### config.mk
export PLATFORM = ihp-sg13g2
export DESIGN_NAME = serial_adder
export DESIGN_NICKNAME = d
export VERILOG_FILES = /design/src/rtl/serial_adder_pkg.sv /design/src/rtl/serial_adder_full_adder.sv /design/src/rtl/serial_adder.sv
export SDC_FILE = /design/constraint.sdc
export NUM_CORES = 1
export LEC_CHECK = 0
export BUFFER_PORTS_ARGS = -buffer_cell sg13g2_buf_2
export CAP_MARGIN = 20
export CORE_MARGIN = 22
export CORE_UTILIZATION = 40
export DETAILED_ROUTE_END_ITERATION = 12
export PLACE_DENSITY = 0.64
export SLEW_MARGIN = 20
export SYNTH_ARGS = -nofsm -noshare
export SYNTH_HDL_FRONTEND = slang
export SYNTH_SLANG_ARGS = --single-unit
### constraint.sdc
create_clock -name clk -period 1.6 [get_ports clk]
set_clock_uncertainty 0.2 [all_clocks]
set_input_delay 0.08 -clock clk [delete_from_list [all_inputs] [get_ports clk]]
set_output_delay 0.08 -clock clk [all_outputs]
set_load 0.03 [all_outputs]
### src/rtl/serial_adder_pkg.sv
// Shared definitions for the bit-serial adder: FSM state encoding and default width.
package serial_adder_pkg;

  localparam int DEFAULT_WIDTH = 8;

  typedef enum logic [1:0] {
    ST_IDLE  = 2'd0,
    ST_SHIFT = 2'd1,
    ST_DONE  = 2'd2
  } state_e;

endpackage

### src/rtl/serial_adder_full_adder.sv
// One-bit combinational full adder used as the serial add step.
module full_adder (
  input  logic a,
  input  logic b,
  input  logic cin,
  output logic s,
  output logic cout
);

  assign s    = a ^ b ^ cin;
  assign cout = (a & b) | (cin & (a ^ b));

endmodule

### src/rtl/serial_adder.sv
// Bit-serial adder: one full-adder step per cycle, LSB first, result published on DONE.
module serial_adder
  import serial_adder_pkg::*;
#(
  parameter int WIDTH = DEFAULT_WIDTH
) (
  input  logic             clk,
  input  logic             rst_n,
  input  logic             start,
  input  logic [WIDTH-1:0] a,
  input  logic [WIDTH-1:0] b,
  input  logic             cin,
  output logic             busy,
  output logic             done,
  output logic [WIDTH-1:0] sum,
  output logic             cout
);

  localparam int               CNT_W    = $clog2(WIDTH) + 1;
  localparam logic [CNT_W-1:0] LAST_CNT = CNT_W'(WIDTH - 1);

  state_e           state_q;
  logic [WIDTH-1:0] a_q;
  logic [WIDTH-1:0] b_q;
  logic [WIDTH-1:0] res_q;
  logic [WIDTH-1:0] sum_q;
  logic [CNT_W-1:0] cnt_q;
  logic             carry_q;
  logic             busy_q;
  logic             done_q;
  logic             cout_q;
  logic             fa_s;
  logic             fa_c;
  logic [WIDTH-1:0] res_d;

  full_adder u_fa (
    .a    (a_q[0]),
    .b    (b_q[0]),
    .cin  (carry_q),
    .s    (fa_s),
    .cout (fa_c)
  );

  // The new sum bit enters at the MSB so after WIDTH steps bit 0 holds the LSB.
  assign res_d = (res_q >> 1'b1) | {fa_s, {(WIDTH-1){1'b0}}};

  always_ff @(posedge clk or negedge rst_n) begin
    if (!rst_n) begin
      state_q <= ST_IDLE;
      a_q     <= {WIDTH{1'b0}};
      b_q     <= {WIDTH{1'b0}};
      res_q   <= {WIDTH{1'b0}};
      sum_q   <= {WIDTH{1'b0}};
      cnt_q   <= {CNT_W{1'b0}};
      carry_q <= 1'b0;
      busy_q  <= 1'b0;
      done_q  <= 1'b0;
      cout_q  <= 1'b0;
    end else begin
      case (state_q)
        ST_IDLE: begin
          done_q <= 1'b0;
          if (start) begin
            a_q     <= a;
            b_q     <= b;
            carry_q <= cin;
            cnt_q   <= {CNT_W{1'b0}};
            busy_q  <= 1'b1;
            state_q <= ST_SHIFT;
          end else begin
            busy_q  <= 1'b0;
            state_q <= ST_IDLE;
          end
        end
        ST_SHIFT: begin
          res_q   <= res_d;
          carry_q <= fa_c;
          a_q     <= a_q >> 1'b1;
          b_q     <= b_q >> 1'b1;
          cnt_q   <= cnt_q + CNT_W'(1);
          if (cnt_q == LAST_CNT) begin
            sum_q   <= res_d;
            cout_q  <= fa_c;
            done_q  <= 1'b1;
            state_q <= ST_DONE;
          end else begin
            state_q <= ST_SHIFT;
          end
        end
        ST_DONE: begin
          done_q  <= 1'b0;
          busy_q  <= 1'b0;
          state_q <= ST_IDLE;
        end
        default: begin
          done_q  <= 1'b0;
          busy_q  <= 1'b0;
          state_q <= ST_IDLE;
        end
      endcase
    end
  end

  assign busy = busy_q;
  assign done = done_q;
  assign sum  = sum_q;
  assign cout = cout_q;

endmodule

==> flow_summary.json, run 1 <==
{
  "status": "completed",
  "die_x_um": 135.8,
  "start_util": 0.4055,
  "hold_viol_final": 0,
  "well_tap_count": 0,
  "clkTransAtPathRegs_ns": 0.04,
  "min_path_cells": 2,
  "vias_per_cell": 5.657,
  "gp_congestion": 0.5005,
  "sw_frac_of_total": 0.2386,
  "pwr-share-seq": 0.583,
  "r2r-start": "state_q[1]$_DFF_PN0_",
  "core_um2": 8317,
  "die-area_um2": 18450,
  "ys_seq_elements": 41,
  "hp-class": "reg -> reg",
  "ir_worst_vdd_uv": 5630,
  "hpwl_mm": 4.120,
  "post_drt_wl_per_cell_um": 25.48,
  "path_cells": "nand2b_1 > nor3_2 > buf_1 > mux2_1",
  "worst_pin_slew_ns": 0.3691,
  "clockRootBuffer": "buf_4",
  "grt_pass1_vias": 1342,
  "drt_pre_antenna_iters": 4,
  "clock-sinks": 41,
  "fin_util": 0.4965,
  "p_sw_uw": 913.1,
  "die_y_um": 135.8,
  "final_antenna_net_count": 0,
  "clock.fmax_mhz": 725.8,
  "port_buffers": 30,
  "n_fill_cell": 460,
  "p_clk_frac": 0.117,
  "yosysWarnings": 1,
  "slowest_delay_ns": 0.24,
  "grt.overflow.total": 0,
  "fin_crit_ns": 1.378,
  "startpoint": "state_q[1]$_DFF_PN0_",
  "yosysSeqAreaShare": 0.5955,
  "n_antenna_cell": 0,
  "min_from": "busy$_DFFE_PN0N_",
  "p_leak_uw": 0.2911,
  "numCtsBuffers": 9,
  "ff2ff_path_depth": 4,
  "drt_first_iter_violations": 39,
  "place_area_um2": 3651,
  "slew_headroom": 0.8528,
  "drive_gt1_frac": 0.2066,
  "synth_cell_types": 23,
  "cts_resized": 0,
  "post-route-period-util": 0.8611,
  "syn_avg_cell_area_um2": 24.09,
  "antenna_found_initial": 0,
  "crit_path_end_kind": "flop",
  "crit_fanout": 8,
  "num-nets-final": 228,
  "routed_wl_mm": 5.427,
  "area_growth_pct": 22.43,
  "cp.required_ns": 1.51,
  "fin_tns_setup_ns": 0,
  "clockBufferDepth": 2,
  "p_int_uw": 2914,
  "rsz0062_at_grt": "no",
  "grt_max_degree": 9,
  "num_rows": 24,
  "setup_viol": 0,
  "pwr-share-comb": 0.300,
  "drv_fanout": 0,
  "critPathArrivalTime_ns": 1.29,
  "crit_path_top_delay_cell": "buf_1",
  "drcViolationCount": 0,
  "cts_max_level": 3,
  "insertion_delay_ns": 0.23,
  "grt_pass1_wl_mm": 8.683,
  "max_cap_viol_count": 0,
  "power_density_nw_per_um2": 926.8,
  "fin_area_um2": 4130,
  "seqCellArea_um2": 2009,
  "syn_inst": 140,
  "vias": 1205,
  "cts_tree": "built",
  "netlist_area_um2": 3373,
  "drv_slew": 0,
  "critPathLaunchType": "flop",
  "syn-num-nets": 160,
  "ios": 31,
  "worstSetupPathType": "reg -> reg",
  "multi_input_area_um2": 1225,
  "grt_usage": 0.04494
}
==> metrics by stage <==
stage	setup WS (ns)	total power, µW	hold WS, ns	std cells
final	0.2222	3827	0.1074	213
after global placement	0.2629	3346	0.09548	178
after detailed placement	0.2105	3382	0.09422	178
after CTS	0.2079	3871	0.1212	213
after global routing	0.1253	4016	0.1265	213
after floorplan	0.5251	3108	-0.02299	140
==> critical path: cells and delay by family (launching register included) <==
family	cells	cell delay [ns]
buffers and inverters	1	0.24
flip-flops	1	0.23
multiplexers	1	0.21
AND/OR/NAND/NOR	2	0.39
==> cells in the mapped netlist, drive strengths merged <==
library cell	count	share of area
a21oi	2	0.0054
xor2	1	0.0043
nor2b	3	0.0081
a21o	1	0.0038
a22oi	2	0.0064
inv	6	0.0097
or2	2	0.0054
buf	7	0.032
mux2	46	0.25
dfrbpq	41	0.60
nand2b	3	0.0097
nand3	2	0.0054
nor3	3	0.010
and2	1	0.0027
xnor2	2	0.0086
nand2	5	0.011
o21ai	8	0.022
nor2	4	0.0086
a221oi	1	0.0043
==> final cells by class <==
class / count / share of cell area
inverter: 6 / 0.007909
clock buffer: 9 / 0.03163
timing repair buffer: 64 / 0.1683
clock inverter: 7 / 0.009227
sequential: 41 / 0.4864
multi-input combinational: 86 / 0.2966
==> state kept, by name (all words and copies together), names as in the netlist <==
register	cells
sum	8
carry_q	1
cout	1
done	1
b_q	8
cnt_q	4
busy	1
state_q	2
res_q	7
a_q	8
==> path summary, 6_finish.rpt <==
kind / to / slack (ns)
worst min register to register: busy$_DFFE_PN0N_ / 0.11
max in group asynchronous: cnt_q[0]$_DFFE_PN0P_ / 0.47
worst max register to register: sum[0]$_DFFE_PN0P_ / 0.22
worst max-delay path: sum[0]$_DFFE_PN0P_ / 0.22
worst min-delay path: busy$_DFFE_PN0N_ / 0.11
min in group asynchronous: b_q[5]$_DFFE_PN0P_ / 0.25
==> power by group through the flow <==
stage | clock [µW] | sequential, µW | combinational [µW]
after floorplan | 0 | 2310 | 798
after global placement | 0 | 2240 | 1110
after detailed placement | 0 | 2250 | 1130
after CTS | 466 | 2240 | 1170
after global routing | 504 | 2270 | 1240
final | 449 | 2230 | 1150
==> cells by family after synthesis <==
family,share of synthesized area
buf+inv,0.04142
xor+xnor,0.01291
simple gates,0.06079
flops,0.5955
mux,0.2480
compound gates,0.04140
==> per-layer routing <==
layer | wire (µm) | track usage | up-vias
Metal3 | 2366 | 0.06991 | 11
Metal1 | - | - | 665
Metal5 | 0 | 0 | -
Metal2 | 3011 | 0.1158 | 529
Metal4 | 49 | 0 | 0
==> layout by cell type, fill, tap and decap left out, types with 3 or more instances in the layout <==
cell type	n
mux2_1	45
dfrbpq_1	41
buf_2	32
dlygate4sd3_1	19
inv_1	13
buf_1	13
buf_4	9
o21ai_1	8
nand2_1	5
nor2_1	4
nor2b_1	3
==> timing repair <==
action                    4_1_cts  5_1_grt
setup buffers                   0        0
hold endpoints to repair       25        0
hold buffers                   19        0
Note: power is estimated with default switching activity, not from simulation.
==> run 2: changes to the inputs <==
--- a/config.mk
+++ b/config.mk
@@ -14,4 +14,5 @@
 export SLEW_MARGIN = 20
 export SYNTH_ARGS = -nofsm -noshare
 export SYNTH_HDL_FRONTEND = slang
+export SYNTH_HIERARCHICAL = 1
 export SYNTH_SLANG_ARGS = --single-unit
==> run 2 against run 1 <==
Setup slack improved by 0.063 ns. Flip-flop and latch count did not move. Register-to-register slack improved by 0.09 ns. Critical endpoint is now a_q[7]$_DFFE_PN0P_. Synthesized cell count fell by 6.4%.
==> flow_summary.json, run 2 <==
{
  "yosysMostFrequentCell": "mux2_1",
  "grt_usage": 0.04467,
  "worst_pin_slew_ns": 0.3738,
  "setup_viol": 0,
  "insertion_delay_ns": 0.23,
  "synth_cell_types": 21,
  "num_rows": 23,
  "well_tap_count": 0,
  "cts_tree": "built",
  "fin_tns_setup_ns": 0,
  "syn_avg_cell_area_um2": 25.37,
  "ios": 31,
  "grt_pass1_wl_mm": 8.618,
  "drive_gt1_frac": 0.2108,
  "grt.overflow.total": 0,
  "cts_resized": 0,
  "cp.required_ns": 1.50,
  "post_drt_wl_per_cell_um": 26.08,
  "start_util": 0.4214,
  "vias": 1158,
  "die_x_um": 135.2,
  "final_common_cell": "mux2_1",
  "layout_common_cells": "mux2_1 (48), dfrbpq_1 (41), buf_2 (31), dlygate4sd3_1 (19), buf_1 (13)",
  "n_fill_cell": 437,
  "die-area_um2": 18270,
  "drv_slew": 0,
  "yosysWarnings": 4,
  "drv_fanout": 0,
  "die_y_um": 135.2,
  "gp_congestion": 0.4960,
  "rsz0062_at_grt": "no",
  "fin_crit_ns": 1.315,
  "status": "completed",
  "post-route-period-util": 0.8216,
  "synth_top_cell_by_area": "dfrbpq_1",
  "clockBufferDepth": 2,
  "synth_common_cells": "mux2_1 (48), dfrbpq_1 (41), o21ai_1 (6)",
  "netlist_area_um2": 3324,
  "area_growth_pct": 22.87,
  "power_density_nw_per_um2": 911.5,
  "hpwl_mm": 3.984,
  "n_antenna_cell": 0,
  "path_cells": "dlygate4sd3_1 > buf_2 > nor2b_1 > buf_1 > a22oi_1 > o21ai_1",
  "final_antenna_net_count": 0,
  "ys.flop_type": "dfrbpq_1",
  "core_um2": 7887,
  "cts_hold_buf": 19,
  "hold_ws_ns": 0.1081,
  "ys_top_cells_by_area": "dfrbpq_1 (60%), mux2_1 (26%), o21ai_1 (1.6%)",
  "numCtsBuffers": 9,
  "crit_fanout": 6,
  "clkTransAtPathRegs_ns": 0.05,
  "drcViolationCount": 0,
  "hp-class": "reg -> reg",
  "crit_path_end_kind": "flop",
  "clock.fmax_mhz": 760.7,
  "clockRootBuffer": "buf_4",
  "clock-sinks": 41,
  "crit_path_top_delay_cell": "dlygate4sd3_1",
  "place_area_um2": 3605,
  "cts_max_level": 3,
  "worstSetupPathType": "in -> reg",
  "ir_worst_vdd_uv": 5524,
  "synth_top_area_share": 0.6043,
  "critPathLaunchType": "input port",
  "fin_area_um2": 4084,
  "critPathArrivalTime_ns": 1.21,
  "critPathBufInv": 3,
  "postCtsSetupBuffers": 0,
  "num-nets-final": 219,
  "routed_wl_mm": 5.321,
  "syn-num-nets": 151,
  "p_leak_uw": 0.2647,
  "path_delay_family": "buffers and inverters",
  "syn_inst": 131,
  "max_cap_viol_count": 0,
  "slowest_delay_ns": 0.34,
  "drt_first_iter_violations": 31,
  "hold_viol_final": 0,
  "port_buffers": 30,
  "drt_pre_antenna_iters": 4,
  "antenna_found_initial": 0,
  "grt_max_degree": 9,
  "grt_pass1_vias": 1300,
  "vias_per_cell": 5.676,
  "ys_seq_elements": 41,
  "yosysSeqAreaShare": 0.6043,
  "slew_headroom": 0.8509
}
[run 2: layer usage]
layer | wire, µm | track usage
Metal2 | 2938 | 0.1151
Metal4 | 23 | 0
Metal3 | 2358 | 0.06934
Metal5 | 0 | 0
[run 2: kinds of logic after synthesis]
family,count (synthesis),synth area share
flip-flops,41,0.6043
XOR/XNOR,3,0.01310
AO/OA/AOI/OAI,14,0.04037
buffers and inverters,8,0.03166
AND/OR/NAND/NOR,17,0.04858
multiplexers,48,0.2620
[run 2: path summary, 6_finish.rpt]
path / startpoint / endpoint / slack (ns) / cells past startpoint
max: start / a_q[7]$_DFFE_PN0P_ / 0.29 / 6
min: cnt_q[1]$_DFFE_PN0P_ / cnt_q[1]$_DFFE_PN0P_ / 0.11 / 1
max reg2reg: state_q[1]$_DFF_PN0_ / a_q[1]$_DFFE_PN0P_ / 0.31 / 4
min reg2reg: cnt_q[1]$_DFFE_PN0P_ / cnt_q[1]$_DFFE_PN0P_ / 0.11 / 1
max in group asynchronous: rst_n / res_q[5]$_DFFE_PN0P_ / 0.56 / 4
min in group asynchronous: rst_n / a_q[5]$_DFFE_PN0P_ / 0.27 / 2
[run 2: layout make-up]
type | count | area (µm²) | area share
inverter | 2 | 10.89 | 0.002665
sequential | 41 | 2009 | 0.4918
timing repair buffer | 63 | 685.8 | 0.1679
clock inverter | 7 | 38.10 | 0.009329
clock buffer | 9 | 130.6 | 0.03199
multi-input combinational | 82 | 1210 | 0.2963
[run 2: report_power, final]
group          switching [µW]  internal [µW]
sequential                194           2020
combinational             436            609
clock                     240            220
total                     870           2850
[run 2: stage by stage]
stage	std cells	power, µW	setup WS, ns	util
2_1_floorplan	131	3021	0.4905	-
6_report	204	3723	0.2854	0.5178
5_1_grt	204	3910	0.2269	0.5178
4_1_cts	204	3763	0.2826	0.5178
3_3_place_gp	169	3235	0.3415	0.4571
3_5_place_dp	169	3271	0.3238	0.4571
==> run 3: changes to the inputs <==
==> constraint.sdc (replaced) <==
create_clock -name clk -period 1.4 [get_ports clk]
set_clock_uncertainty 0.2 [all_clocks]
set_input_delay 0.07 -clock clk [delete_from_list [all_inputs] [get_ports clk]]
set_output_delay 0.07 -clock clk [all_outputs]
set_load 0.03 [all_outputs]
==> run 3 against run 2 <==
Design area barely moved. First-iteration DRC count increased by 61%. Flip-flop and latch count did not move. Register-to-register slack got worse by 0.22 ns. Die area unchanged. Setup slack lost 0.20 ns. Combinational power is 16% higher. Global-route usage is 0.22 points higher. Highest routed layer unchanged.
==> flow_summary.json, run 3 (synthesis results as in run 2) <==
{
  "status": "completed",
  "critPathLaunchType": "flop",
  "pre_cts_ws_ns": 0.1112,
  "layout_common_cells": "mux2_1 (48), dfrbpq_1 (41), buf_2 (33), dlygate4sd3_1 (19), buf_1 (11)",
  "crit_fanout": 8,
  "numCtsBuffers": 9,
  "p_total_uw": 4272,
  "antenna_found_initial": 0,
  "clkTransAtPathRegs_ns": 0.05,
  "hold_ws_ns": 0.1205,
  "rsz0062_at_grt": "no",
  "num_rows": 23,
  "routed_wl_mm": 5.718,
  "insertion_delay_ns": 0.23,
  "clockBufferDepth": 2,
  "power_density_nw_per_um2": 1045,
  "path_cells": "nand2b_2 > nor3_2 > buf_2 > mux2_1",
  "vias_per_cell": 5.721,
  "cts_tree": "built",
  "grt_usage": 0.04682,
  "r2r-start": "state_q[1]$_DFF_PN0_",
  "drive_gt1_frac": 0.2206,
  "fin_crit_ns": 1.315,
  "grt_pass1_wl_mm": 8.899,
  "cts_max_level": 3,
  "crit_path_end_kind": "flop",
  "setup_slack_ns": 0.08532,
  "grt_max_degree": 9,
  "drt_first_iter_violations": 50,
  "ir_worst_vdd_uv": 14180,
  "final_antenna_net_count": 0,
  "startpoint": "state_q[1]$_DFF_PN0_",
  "grt.overflow.total": 0,
  "path_delay_family": "simple AND/OR/NAND/NOR gates",
  "post_drt_wl_per_cell_um": 28.03,
  "num-nets-final": 219,
  "worst_pin_slew_ns": 0.2407,
  "die_y_um": 135.2,
  "drv_fanout": 0,
  "well_tap_count": 0,
  "worstSetupPathType": "reg -> reg",
  "post-route-period-util": 0.9391,
  "die_x_um": 135.2,
  "vias": 1167,
  "drv_slew": 0,
  "port_buffers": 30,
  "n_antenna_cell": 0,
  "grt_pass1_vias": 1287,
  "final_common_cell": "mux2_1",
  "clock.fmax_mhz": 760.6,
  "hp-class": "reg -> reg",
  "cts_resized": 0,
  "clock-sinks": 41,
  "start_util": 0.4214,
  "critPathArrivalTime_ns": 1.22,
  "placed_cells": 169,
  "ios": 31,
  "drcViolationCount": 0,
  "core_um2": 7887,
  "layout.cells.non_filler": 204,
  "slowest_delay_ns": 0.24,
  "gp_congestion": 0.5091,
  "fin_tns_setup_ns": 0,
  "area_growth_pct": 22.98,
  "setup_viol": 0,
  "slew_headroom": 0.9040,
  "crit_path_top_delay_cell": "dfrbpq_1",
  "die-area_um2": 18270,
  "clockRootBuffer": "buf_4",
  "drt_pre_antenna_iters": 4,
  "max_cap_viol_count": 0,
  "critPathBufInv": 1,
  "cp.required_ns": 1.31,
  "hold_viol_final": 0,
  "hpwl_mm": 4.225,
  "p_leak_uw": 0.2657,
  "min_from": "a_q[4]$_DFFE_PN0P_"
}
-- run 3: cell count changes in the layout (fill, tap and decap cells not counted) --
cell   before  now
buf_1      13   11
buf_2      31   33
-- run 3: area by class of cell --
class                      instances  area (µm²)
multi-input combinational         82        1210
timing repair buffer              63       689.5
clock inverter                     7       38.10
sequential                        41        2009
inverter                           2       10.89
clock buffer                       9       130.6
fill                             428        3799
-- run 3: worst paths after layout --
| path | end | slack (ns) | cells past startpoint |
|---|---|---|---|
| setup reg to reg | sum[0]$_DFFE_PN0P_ | 0.09 | 4 |
| hold / removal | a_q[3]$_DFFE_PN0P_ | 0.12 | 1 |
| min in group asynchronous | b_q[3]$_DFFE_PN0P_ | 0.25 | 2 |
| max in group asynchronous | cout$_DFFE_PN0P_ | 0.45 | 3 |
| hold reg to reg | a_q[3]$_DFFE_PN0P_ | 0.12 | 1 |
| setup / recovery | sum[0]$_DFFE_PN0P_ | 0.09 | 4 |
-- run 3: power by group --
group	switching [µW]	internal (µW)
sequential	232	2310
combinational	512	696
clock	268	251
total	1010	3260
-- run 3: worst register-to-register path: stages, from the launching register on --
cell and delay (ns):
dfrbpq_1 0.24, nand2b_2 0.21, nor3_2 0.17, buf_2 0.19
mux2_1 0.19
-- run 3: timing repair --
item	4_1_cts	5_1_grt
setup buffers	0	0
hold endpoints to repair	20	0
setup endpoints to repair	0	0
hold buffers	19	0
-- run 3: metal layers --
metal,wire length (µm),part of all wire,global-route usage
Metal2,3248,0.57,0.1227
Metal3,2425,0.42,0.07112
Metal4,43,0.0075,0
Metal5,0,0,0
-- run 3: stage by stage --
stage	instance area (µm²)	util
6_report	4088	0.5183
3_5_place_dp	3609	0.4576
3_3_place_gp	3609	0.4576
4_1_cts	4088	0.5183
2_1_floorplan	3324	-
5_1_grt	4088	0.5183
